==> src/rtl/lfsr_pkg.sv <==
// LFSR shared constants: topology encoding and
// default maximal-length tap masks for widths 3..32.
package lfsr_pkg;

    localparam int TOPO_FIB    = 0;
    localparam int TOPO_GALOIS = 1;

    // Primitive polynomial minus the x^W term.
    // Bit k set means an x^k term; bit 0 is the constant.
    function automatic logic [31:0] lfsr_poly(input int w);
        logic [31:0] p;
        p = 32'h0;
        unique case (w)
            3:  p = 32'h0000_0005;
            4:  p = 32'h0000_0009;
            5:  p = 32'h0000_0009;
            6:  p = 32'h0000_0021;
            7:  p = 32'h0000_0041;
            8:  p = 32'h0000_0071;
            9:  p = 32'h0000_0021;
            10: p = 32'h0000_0081;
            11: p = 32'h0000_0201;
            12: p = 32'h0000_0053;
            13: p = 32'h0000_001B;
            14: p = 32'h0000_002B;
            15: p = 32'h0000_4001;
            16: p = 32'h0000_A011;
            17: p = 32'h0000_4001;
            18: p = 32'h0000_0801;
            19: p = 32'h0000_0047;
            20: p = 32'h0002_0001;
            21: p = 32'h0008_0001;
            22: p = 32'h0020_0001;
            23: p = 32'h0004_0001;
            24: p = 32'h00C2_0001;
            25: p = 32'h0040_0001;
            26: p = 32'h0000_0047;
            27: p = 32'h0000_0027;
            28: p = 32'h0200_0001;
            29: p = 32'h0800_0001;
            30: p = 32'h0000_0053;
            31: p = 32'h1000_0001;
            32: p = 32'h0040_0007;
            default: p = 32'h0;
        endcase
        return p;
    endfunction

    // Galois inject mask is the polynomial itself.
    function automatic logic [31:0] galois_taps(input int w);
        return lfsr_poly(w);
    endfunction

    // Fibonacci select mask: x^k term maps to q[k-1],
    // and the x^W term always selects q[W-1].
    function automatic logic [31:0] fib_taps(input int w);
        logic [31:0] p;
        p = lfsr_poly(w) & ~32'h1;
        return (p >> 1) | (32'h1 << (w - 1));
    endfunction

endpackage

==> src/rtl/lfsr_step.sv <==
// One LFSR step, purely combinational.
// Topology and taps are fixed at elaboration.
module lfsr_step
    import lfsr_pkg::*;
#(
    parameter int           W      = 5,
    parameter logic [W-1:0] TAPS   = 5'b10100,
    parameter int           GALOIS = TOPO_FIB
) (
    input  logic [W-1:0] i_q,
    output logic [W-1:0] o_q_n
);

    generate
        if (GALOIS == TOPO_GALOIS) begin : g_galois
            logic [W-1:0] w_inj;
            assign w_inj = {W{i_q[W-1]}} & TAPS;
            assign o_q_n = {i_q[W-2:0], 1'b0} ^ w_inj;
        end else begin : g_fib
            logic w_fb;
            assign w_fb  = ^(i_q & TAPS);
            assign o_q_n = {i_q[W-2:0], w_fb};
        end
    endgenerate

endmodule

==> src/rtl/lfsr_param.sv <==
// Parametrised LFSR with seed load, zero-seed guard
// and period measurement against the start state.
module lfsr_param
    import lfsr_pkg::*;
#(
    parameter int           W      = 5,
    parameter logic [W-1:0] TAPS   = 5'b10100,
    parameter int           GALOIS = TOPO_FIB,
    parameter logic [W-1:0] SEED   = 5'b11111
) (
    input  logic         clk,
    input  logic         rst,
    input  logic         en,
    input  logic         load,
    input  logic [W-1:0] seed,
    output logic [W-1:0] q,
    output logic         bit_out,
    output logic         wrap,
    output logic [W-1:0] period,
    output logic         seed_err
);

    logic [W-1:0] r_q;
    logic [W-1:0] r_start;
    logic [W-1:0] r_cnt;
    logic [W-1:0] r_period;
    logic         r_wrap;
    logic         r_seed_err;
    logic [W-1:0] w_q_n;
    logic         w_hit;
    logic         w_sat;

    lfsr_step #(
        .W      (W),
        .TAPS   (TAPS),
        .GALOIS (GALOIS)
    ) u_step (
        .i_q   (r_q),
        .o_q_n (w_q_n)
    );

    assign w_hit = (w_q_n == r_start);
    assign w_sat = (r_cnt == {W{1'b1}});

    // State, start marker, step counter and pulses.
    // A zero seed would lock up, so SEED is used.
    always_ff @(posedge clk) begin
        if (rst) begin
            r_q        <= SEED;
            r_start    <= SEED;
            r_cnt      <= '0;
            r_period   <= '0;
            r_wrap     <= 1'b0;
            r_seed_err <= 1'b0;
        end else begin
            r_wrap     <= 1'b0;
            r_seed_err <= 1'b0;
            if (load) begin
                r_cnt <= '0;
                if (seed != '0) begin
                    r_q     <= seed;
                    r_start <= seed;
                end else begin
                    r_q        <= SEED;
                    r_start    <= SEED;
                    r_seed_err <= 1'b1;
                end
            end else if (en) begin
                r_q <= w_q_n;
                if (w_hit) begin
                    r_wrap   <= 1'b1;
                    r_period <= r_cnt + W'(1);
                    r_cnt    <= '0;
                end else if (!w_sat) begin
                    r_cnt <= r_cnt + W'(1);
                end
            end
        end
    end

    assign q        = r_q;
    assign bit_out  = r_q[W-1];
    assign wrap     = r_wrap;
    assign period   = r_period;
    assign seed_err = r_seed_err;

endmodule

==> config.mk <==
export PLATFORM = asap7
export DESIGN_NAME = lfsr_param
export DESIGN_NICKNAME = d
export VERILOG_FILES = /design/src/rtl/lfsr_pkg.sv /design/src/rtl/lfsr_step.sv /design/src/rtl/lfsr_param.sv
export SDC_FILE = /design/constraint.sdc
export NUM_CORES = 1
export LEC_CHECK = 0
export BUFFER_PORTS_ARGS = -buffer_cell BUFx2_ASAP7_75t_R
export CORE_UTILIZATION = 30
export CORNER = TC
export CTS_CLUSTER_SIZE = 10
export DETAILED_ROUTE_END_ITERATION = 8
export PLACE_DENSITY = 0.52
export SLEW_MARGIN = 25
export SYNTH_ARGS = -nofsm -noshare
export SYNTH_HDL_FRONTEND = slang
export SYNTH_SLANG_ARGS = --single-unit
==> constraint.sdc <==
# times in ps, capacitances in fF
create_clock -name clk -period 240 [get_ports clk]
set_input_delay 48 -clock clk [delete_from_list [all_inputs] [get_ports clk]]
set_output_delay 48 -clock clk [all_outputs]
set_load 10 [all_outputs]
==> results.cfg, run 1 <==
[clock_tree]
clk_pin_slew_ps = 40
htreeDepth = 1
ctsResizeCount = 0
root_buffer = BUFx2
cts_made_buffers = 3
clock_latency_ps = 48
hold_buffers = 0
cts_buffer_depth = 2
tritoncts = done
clkSinkCount = 22

[floorplan]
die_w_microns = 9.84
start_util = 0.314
dieArea_sq_um = 96.9
die_h_microns = 9.84
fp-row-count = 28
coreArea_sq_um = 58.8
io_pins = 22

[synthesis]
synthFlopType = DFFHQNx1
synth_area_sq_um = 18.5
synth_cells = 135
yosysSeqAreaShare = 0.348
synth_seq_cells = 22
ys_types = 28
yosys_warnings = 1
async_flop_share = 0
syn_nets = 144
synth_area_per_cell_sq_um = 0.137

[grt]
grt_overflow = 0
grt_max_degree = 13
grt_pass1_wl_microns = 524
grt_use_total = 0.0423
grt_pass1_vias = 1195

[critical_path]
reg2reg_from = q[2]$_SDFFE_PP1P_
cp-end-kind = flip-flop
crit_required_ps = 274
worstPathArrival_ps = 266
r2r_cells = 5
rrSetupSlack_ps = 8
path_class = flip-flop to flip-flop
worstReg2RegEnd = r_cnt[3]$_SDFFE_PP0P_
critPathLaunchType = flip-flop
cp_max_fo = 7

[timing]
max_freq_ghz = 4.32
grt_setup_unrepaired = no
setup_slack_ps = 8.40
tightest_slew_ps = 65.5
min_period_ps = 232
slew_viol_final = 0
min_period_over_period = 0.965
hold_violations = 0
slew_headroom = 0.795
fin_skew_ps = 4.22
finalSetupViolations = 0
fin_setup_tns_ps = 0

[placement]
pre_cts_ws_ps = 10.9
dp_hpwl_microns = 260
globalplace.congestion = 0.538
dp_cells = 212
io_buffers = 21

[drt]
vias = 1164
vias_per_cell = 5.34
drc = 0
wl_microns = 316
drt_iter0_drc = 14
first_pass_iters = 2
avgRoutedWirePerCell_microns = 1.45
antenna_left = 0

[finish]
finish.utilization = 0.375
ff_latch_area_sq_um = 6.42
fill_cells = 311
layout.cells.non_filler = 218
multi_input_area_sq_um = 10.5
diodes = 0
final_common_cell = BUFx2
areaGrowthSynthToFinish_pct = 19.5
drive_gt1_frac = 0.432
nNetsFinal = 172
mostFrequentLayoutCells = BUFx2 (24), DFFHQNx1 (22), INVx1 (20)

[min_path]
min_from = seed[0]
hold_path_depth = 3
worst_hold_path_type = input port to flip-flop
worst_hold_path.endpoint = r_start[0]$_SDFFE_PP1P_

[pwr]
peakVddDrop_mv = 2.58
p_leak_nw = 18.0
power.total_uw = 232
power_density_nw_per_um2 = 10500

[outcome]
status = completed

[job]
maxCapViolCount = 0
==> kinds of logic after synthesis <==
logic type      after synthesis  share of synthesized area
simple gates                 37                      0.194
compound gates               34                      0.244
buf+inv                      27                     0.0829
flops                        22                      0.348
xor+xnor                     15                      0.132
==> flip-flops by register name, indices dropped and copies added, names as in the netlist <==
name and cells:
period 5, q 5, r_cnt 5, r_start 5
seed_err 1, wrap 1
==> metrics by stage <==
step / hold WS [ps] / cell area [sq um]
after CTS: 22.1 / 22.0
final: 22.9 / 22.1
after global routing: 21.1 / 22.1
after detailed placement: 59.8 / 21.5
after global placement: 59.2 / 21.5
after floorplan: 56.6 / 18.5
==> what timing repair did <==
action / CTS / global route
endpoints found under the setup margin: 1 / 2
setup buffers: 1 / 1
endpoints found under the hold margin: 0 / 0
==> final cells by class <==
cell class / instances / area share
Multi-Input combinational cell: 86 / 0.477
Timing Repair Buffer: 29 / 0.101
Tap cell: 56 / 0.0740
Inverter: 21 / 0.0423
Sequential cell: 22 / 0.291
Clock buffer: 4 / 0.0152
==> power by group <==
| part | switching, mW | internal (mW) | leakage, nW | total, mW |
|---|---|---|---|---|
| clock | 0.0346 | 0.0206 | 0.341 | 0.0551 |
| combinational | 0.0334 | 0.0260 | 12.8 | 0.0595 |
| sequential | 0.00536 | 0.112 | 4.86 | 0.117 |
==> cell usage after synthesis, types with 3 or more instances <==
master    instances  area share
AO21x1            7       0.033
OAI21x1           7       0.044
BUFx2             3       0.012
NAND2x1           6       0.028
AOI211x1          5       0.047
OA21x2            8       0.044
OA31x2            3       0.036
AND3x1            3       0.014
XOR2x2            5       0.043
XNOR2x2           8       0.070
AND4x1            6       0.033
DFFHQNx1         22        0.35
INVx1            20       0.047
AND2x2            6       0.028
NOR2x1            5       0.024
OR4x1             3       0.017
==> worst max-delay path by stage <==
| stage | cells after the start | slack [ps] | from | end |
|---|---|---|---|---|
| floorplan | 4 | 16 | q[2]$_SDFFE_PP1P_ | period[0]$_SDFFE_PP0P_ |
| global placement | 4 | 11 | q[0]$_SDFFE_PP1P_ | period[4]$_SDFFE_PP0P_ |
| detailed placement | 4 | 11 | q[0]$_SDFFE_PP1P_ | period[1]$_SDFFE_PP0P_ |
| CTS | 2 | 8 | q[0]$_SDFFE_PP1P_ | q[0] |
| global route | 5 | 0.1 | q[2]$_SDFFE_PP1P_ | r_cnt[0]$_SDFFE_PP0P_ |
| finish | 5 | 8 | q[2]$_SDFFE_PP1P_ | r_cnt[3]$_SDFFE_PP0P_ |
==> metal layers <==
layer | routed length [microns] | global-route usage | up-vias
M5 | 7 | 0.0130 | 0
M6 | 0 | 0 | 0
M4 | 20 | 0.0175 | 10
M3 | 154 | 0.0836 | 34
M7 | 0 | 0 | -
M2 | 132 | 0.0915 | 617
M1 | - | - | 503
==> critical path, stage by stage, from the launching register on <==
cell and delay, ps:
DFFHQNx1 62, BUFx3 25, XNOR2x1 27, XNOR2x2 50
AO31x2 33, AOI211x1 17
Power figures use the tool's default switching activity.
==> inputs of run 2 (changes only) <==
--- a/config.mk
+++ b/config.mk
@@ -6,10 +6,12 @@
 export NUM_CORES = 1
 export LEC_CHECK = 0
 export BUFFER_PORTS_ARGS = -buffer_cell BUFx2_ASAP7_75t_R
+export CORE_ASPECT_RATIO = 1.4
 export CORE_UTILIZATION = 30
 export CORNER = TC
 export CTS_CLUSTER_SIZE = 10
 export DETAILED_ROUTE_END_ITERATION = 8
+export GPL_ROUTABILITY_DRIVEN = 0
 export PLACE_DENSITY = 0.52
 export SLEW_MARGIN = 25
 export SYNTH_ARGS = -nofsm -noshare
==> results.cfg, run 2 (same netlist as run 1, synthesis figures left out) <==
[outcome]
status = completed

[pwr]
clock_power_share = 0.238
p_leak_nw = 18.2
peakVddDrop_mv = 2.09
pwr-share-seq = 0.504
power_density_nw_per_um2 = 10300
p_int_uw = 159
power_frac_comb = 0.259
p_switching_uw = 73.6
sw_frac_of_total = 0.317

[timing]
fin_setup_tns_ps = 0
finalSetupViolations = 0
min_period_ps = 231
slew_headroom = 0.805
grt_setup_unrepaired = no
hold_violations = 0
fin_skew_ps = 5.68
slew_viol_final = 0
min_period_over_period = 0.964
max_freq_ghz = 4.32
tightest_slew_ps = 62.3

[critical_path]
path_class = flip-flop to flip-flop
worstReg2RegEnd = period[0]$_SDFFE_PP0P_
r2r_cells = 5
cp_max_fo = 4
rrSetupSlack_ps = 9
reg2reg_from = q[2]$_SDFFE_PP1P_
cp-end-kind = flip-flop
worstPathArrival_ps = 266
critPathLaunchType = flip-flop
crit_required_ps = 275

[finish]
mostFrequentLayoutCells = BUFx2 (24), DFFHQNx1 (22), INVx1 (20), XNOR2x2 (8), OA21x2 (8)
areaGrowthSynthToFinish_pct = 21.7
nNetsFinal = 172
diodes = 0
drive_gt1_frac = 0.432
postLayoutCellArea_sq_um = 22.5
final_common_cell = BUFx2
fill_cells = 334

[placement]
dp_hpwl_microns = 266
place_area_sq_um = 22.0
io_buffers = 21

[floorplan]
die_w_microns = 8.63
dieArea_sq_um = 97.3
start_util = 0.305
io_pins = 22
fp-row-count = 34
die_h_microns = 11.3
coreArea_sq_um = 60.5

[drt]
first_pass_iters = 2
vias = 1177
vias_per_cell = 5.12
wl_microns = 320
drt_iter0_drc = 22
avgRoutedWirePerCell_microns = 1.39
drc = 0
antenna_left = 0

[min_path]
min_from = rst
worst_hold_path_type = input port to flip-flop
hold_path_depth = 2
worst_hold_path.endpoint = period[4]$_SDFFE_PP0P_

[clock_tree]
clock_latency_ps = 50
clkSinkCount = 22
cts_made_buffers = 3
cts_buffer_depth = 2
clk_pin_slew_ps = 41
tritoncts = done
htreeDepth = 1
root_buffer = BUFx2

[grt]
grt_max_degree = 13
grt_pass1_wl_microns = 530
grt_pass1_vias = 1242
grt_overflow = 0
grt_use_total = 0.0432

[job]
maxCapViolCount = 0
-- run 2: layout make-up --
cell class | instances | area (sq um) | area share
Clock buffer | 4 | 0.335 | 0.0149
Inverter | 21 | 0.933 | 0.0415
Multi-Input combinational cell | 86 | 10.5 | 0.468
Sequential cell | 22 | 6.42 | 0.286
Tap cell | 68 | 1.98 | 0.0883
Timing Repair Buffer | 29 | 2.29 | 0.102
-- run 2: how the worst max path moves through the flow --
stage	from	slack, ps	endpoint
2_1_floorplan	q[2]$_SDFFE_PP1P_	16	period[0]$_SDFFE_PP0P_
3_3_place_gp	q[0]$_SDFFE_PP1P_	11	period[3]$_SDFFE_PP0P_
3_5_place_dp	q[0]$_SDFFE_PP1P_	10	period[3]$_SDFFE_PP0P_
4_1_cts	q[0]$_SDFFE_PP1P_	7	q[0]
5_1_grt	q[2]$_SDFFE_PP1P_	0.008	period[0]$_SDFFE_PP0P_
6_report	q[2]$_SDFFE_PP1P_	9	period[0]$_SDFFE_PP0P_
-- run 2: critical path, stage by stage, from the launching register on --
cell	delay [ps]
DFFHQNx1	61
BUFx3	25
XOR2x2	27
OR4x2	50
OR3x1	38
AOI211x1	16
-- run 2: layer usage --
layer,vias to the layer above,wire length [microns],GRT usage
M6,0,0,0
M4,17,13,0.0121
M1,501,-,-
M5,0,11,0.0165
M3,38,172,0.100
M7,-,0,0
M2,621,122,0.0795
-- run 2: repair_timing --
action	4_1_cts	5_1_grt
endpoints found under the setup margin	2	0
setup buffers	2	0
hold buffers	0	0
resized for setup	0	0
-- run 2: power by group through the flow --
stage	logic (mW)	clock network (mW)	registers [mW]
after global placement	0.0586	0	0.123
after global routing	0.0628	0.0597	0.117
final	0.0601	0.0552	0.117
after floorplan	0.0497	0	0.122
after detailed placement	0.0587	0	0.123
after CTS	0.0606	0.0570	0.117
-- run 2: per-stage QoR --
stage / setup slack [ps] / util / hold slack, ps / std cells / power (mW)
2_1_floorplan: 16.4 / - / 56.6 / 135 / 0.171
3_3_place_gp: 11.4 / 0.363 / 58.4 / 224 / 0.181
3_5_place_dp: 9.83 / 0.363 / 59.3 / 224 / 0.181
4_1_cts: 6.59 / 0.372 / 12.1 / 230 / 0.235
5_1_grt: 0.00785 / 0.372 / 12.2 / 230 / 0.240
6_report: 8.69 / 0.372 / 12.3 / 230 / 0.232
==> inputs of run 3 (changes only) <==
--- a/config.mk
+++ b/config.mk
@@ -13,6 +13,7 @@
 export DETAILED_ROUTE_END_ITERATION = 8
 export GPL_ROUTABILITY_DRIVEN = 0
 export PLACE_DENSITY = 0.52
+export REMOVE_ABC_BUFFERS = 1
 export SLEW_MARGIN = 25
 export SYNTH_ARGS = -nofsm -noshare
 export SYNTH_HDL_FRONTEND = slang
==> constraint.sdc (replaced) <==
# times in ps, capacitances in fF
create_clock -name clk -period 240 [get_ports clk]
set_input_delay 24 -clock clk [delete_from_list [all_inputs] [get_ports clk]]
set_output_delay 24 -clock clk [all_outputs]
set_load 10 [all_outputs]
==> results.cfg, run 3 (same netlist as run 1, synthesis figures left out) <==
[outcome]
status = completed

[floorplan]
die_h_microns = 11.3
io_pins = 22
coreArea_sq_um = 60.5
fp-row-count = 34
dieArea_sq_um = 97.3
start_util = 0.305
die_w_microns = 8.63

[timing]
slew_headroom = 0.808
finalSetupViolations = 0
min_period_over_period = 0.958
slew_viol_final = 0
max_freq_ghz = 4.35
tightest_slew_ps = 61.3
hold_violations = 0
grt_setup_unrepaired = no
fin_hold_ws_ps = 6.32
fin_skew_ps = 4.10
min_period_ps = 230
fin_setup_tns_ps = 0

[drt]
antenna_left = 0
vias = 1156
wl_microns = 315
first_pass_iters = 4
drc = 0
vias_per_cell = 5.07
drt_iter0_drc = 31
avgRoutedWirePerCell_microns = 1.38

[clock_tree]
ctsResizeCount = 0
cts_setup_buffers = 0
tritoncts = done
cts_made_buffers = 3
clkSinkCount = 22
cts_buffer_depth = 2
clock_latency_ps = 48
htreeDepth = 1
root_buffer = BUFx2
clk_pin_slew_ps = 38

[finish]
fill_cells = 328
mostFrequentLayoutCells = BUFx2 (26), DFFHQNx1 (22), INVx1 (20), XNOR2x2 (8), OA21x2 (8)
nNetsFinal = 171
diodes = 0
final_common_cell = BUFx2
areaGrowthSynthToFinish_pct = 20.1
drive_gt1_frac = 0.425

[critical_path]
cp-end-kind = flip-flop
critPathLaunchType = flip-flop
path_class = flip-flop to flip-flop
crit_path_cell_trace = XOR2x2 -> OR4x2 -> OR3x1 -> AOI211x1
crit_required_ps = 274
cp_max_fo = 5
slowest_stage = DFFHQNx1
worstPathArrival_ps = 264
cpPeakStageDelay_ps = 74

[pwr]
power_density_nw_per_um2 = 9990
peakVddDrop_mv = 1.70
power.total_uw = 221
p_leak_nw = 17.7

[min_path]
worst_hold_path_type = input port to flip-flop

[grt]
grt_pass1_wl_microns = 536
grt_max_degree = 13
grt_use_total = 0.0431
grt_overflow = 0
grt_pass1_vias = 1228

[placement]
dp_hpwl_microns = 258
io_buffers = 21

[job]
maxCapViolCount = 0
## run 3: layer usage
| layer | track usage | up-vias | routed length (microns) |
|---|---|---|---|
| M3 | 0.0936 | 35 | 162 |
| M1 | - | 500 | - |
| M2 | 0.0840 | 609 | 123 |
| M4 | 0.0175 | 12 | 19 |
| M6 | 0 | 0 | 0 |
| M5 | 0.0138 | 0 | 9 |
| M7 | 0 | - | 0 |
## run 3: critical path, delay by kind of cell (launching register included)
kind / cells / cell delay [ps]
xor+xnor: 1 / 36
flops: 1 / 73
compound gates: 1 / 16
simple gates: 2 / 90
## run 3: final cells by class
type                    instances  area, sq um  share of cell area
clock buffers                   3        0.219             0.00986
inverters                      21        0.933              0.0421
multi-input cells              86         10.5               0.474
flip-flops and latches         22         6.42               0.289
well taps                      68         1.98              0.0894
repair buffers                 28         2.11              0.0953
## run 3: timing repair
item,4_1_cts,5_1_grt
setup endpoints to repair,0,0
hold buffers,2,0
hold endpoints to repair,5,0
## run 3: metrics by stage
stage	utilization	instance area [sq um]	std cells	setup slack, ps
2_1_floorplan	-	17.9	129	16.5
3_3_place_gp	0.361	21.8	223	12.6
3_5_place_dp	0.361	21.8	223	12.3
4_1_cts	0.367	22.2	228	8.69
5_1_grt	0.367	22.2	228	1.13
6_report	0.367	22.2	228	10.1
## run 3: final timing paths
kind                          startpoint                     end  slack [ps]  depth (start not counted)
setup / recovery       q[3]$_SDFFE_PP1P_  period[0]$_SDFFE_PP0P_          10                          4
hold / removal                       rst  period[4]$_SDFFE_PP0P_           6                          3
setup reg to reg       q[3]$_SDFFE_PP1P_  period[0]$_SDFFE_PP0P_          10                          4
hold reg to reg   period[0]$_SDFFE_PP0P_  period[0]$_SDFFE_PP0P_          59                          1
## run 3: power by group
part	internal [mW]	switching (mW)	leakage, nW
Combinational	0.0249	0.0331	12.6
Clock	0.0131	0.0322	0.205
Sequential	0.112	0.00580	4.86
Total	0.150	0.0711	17.7
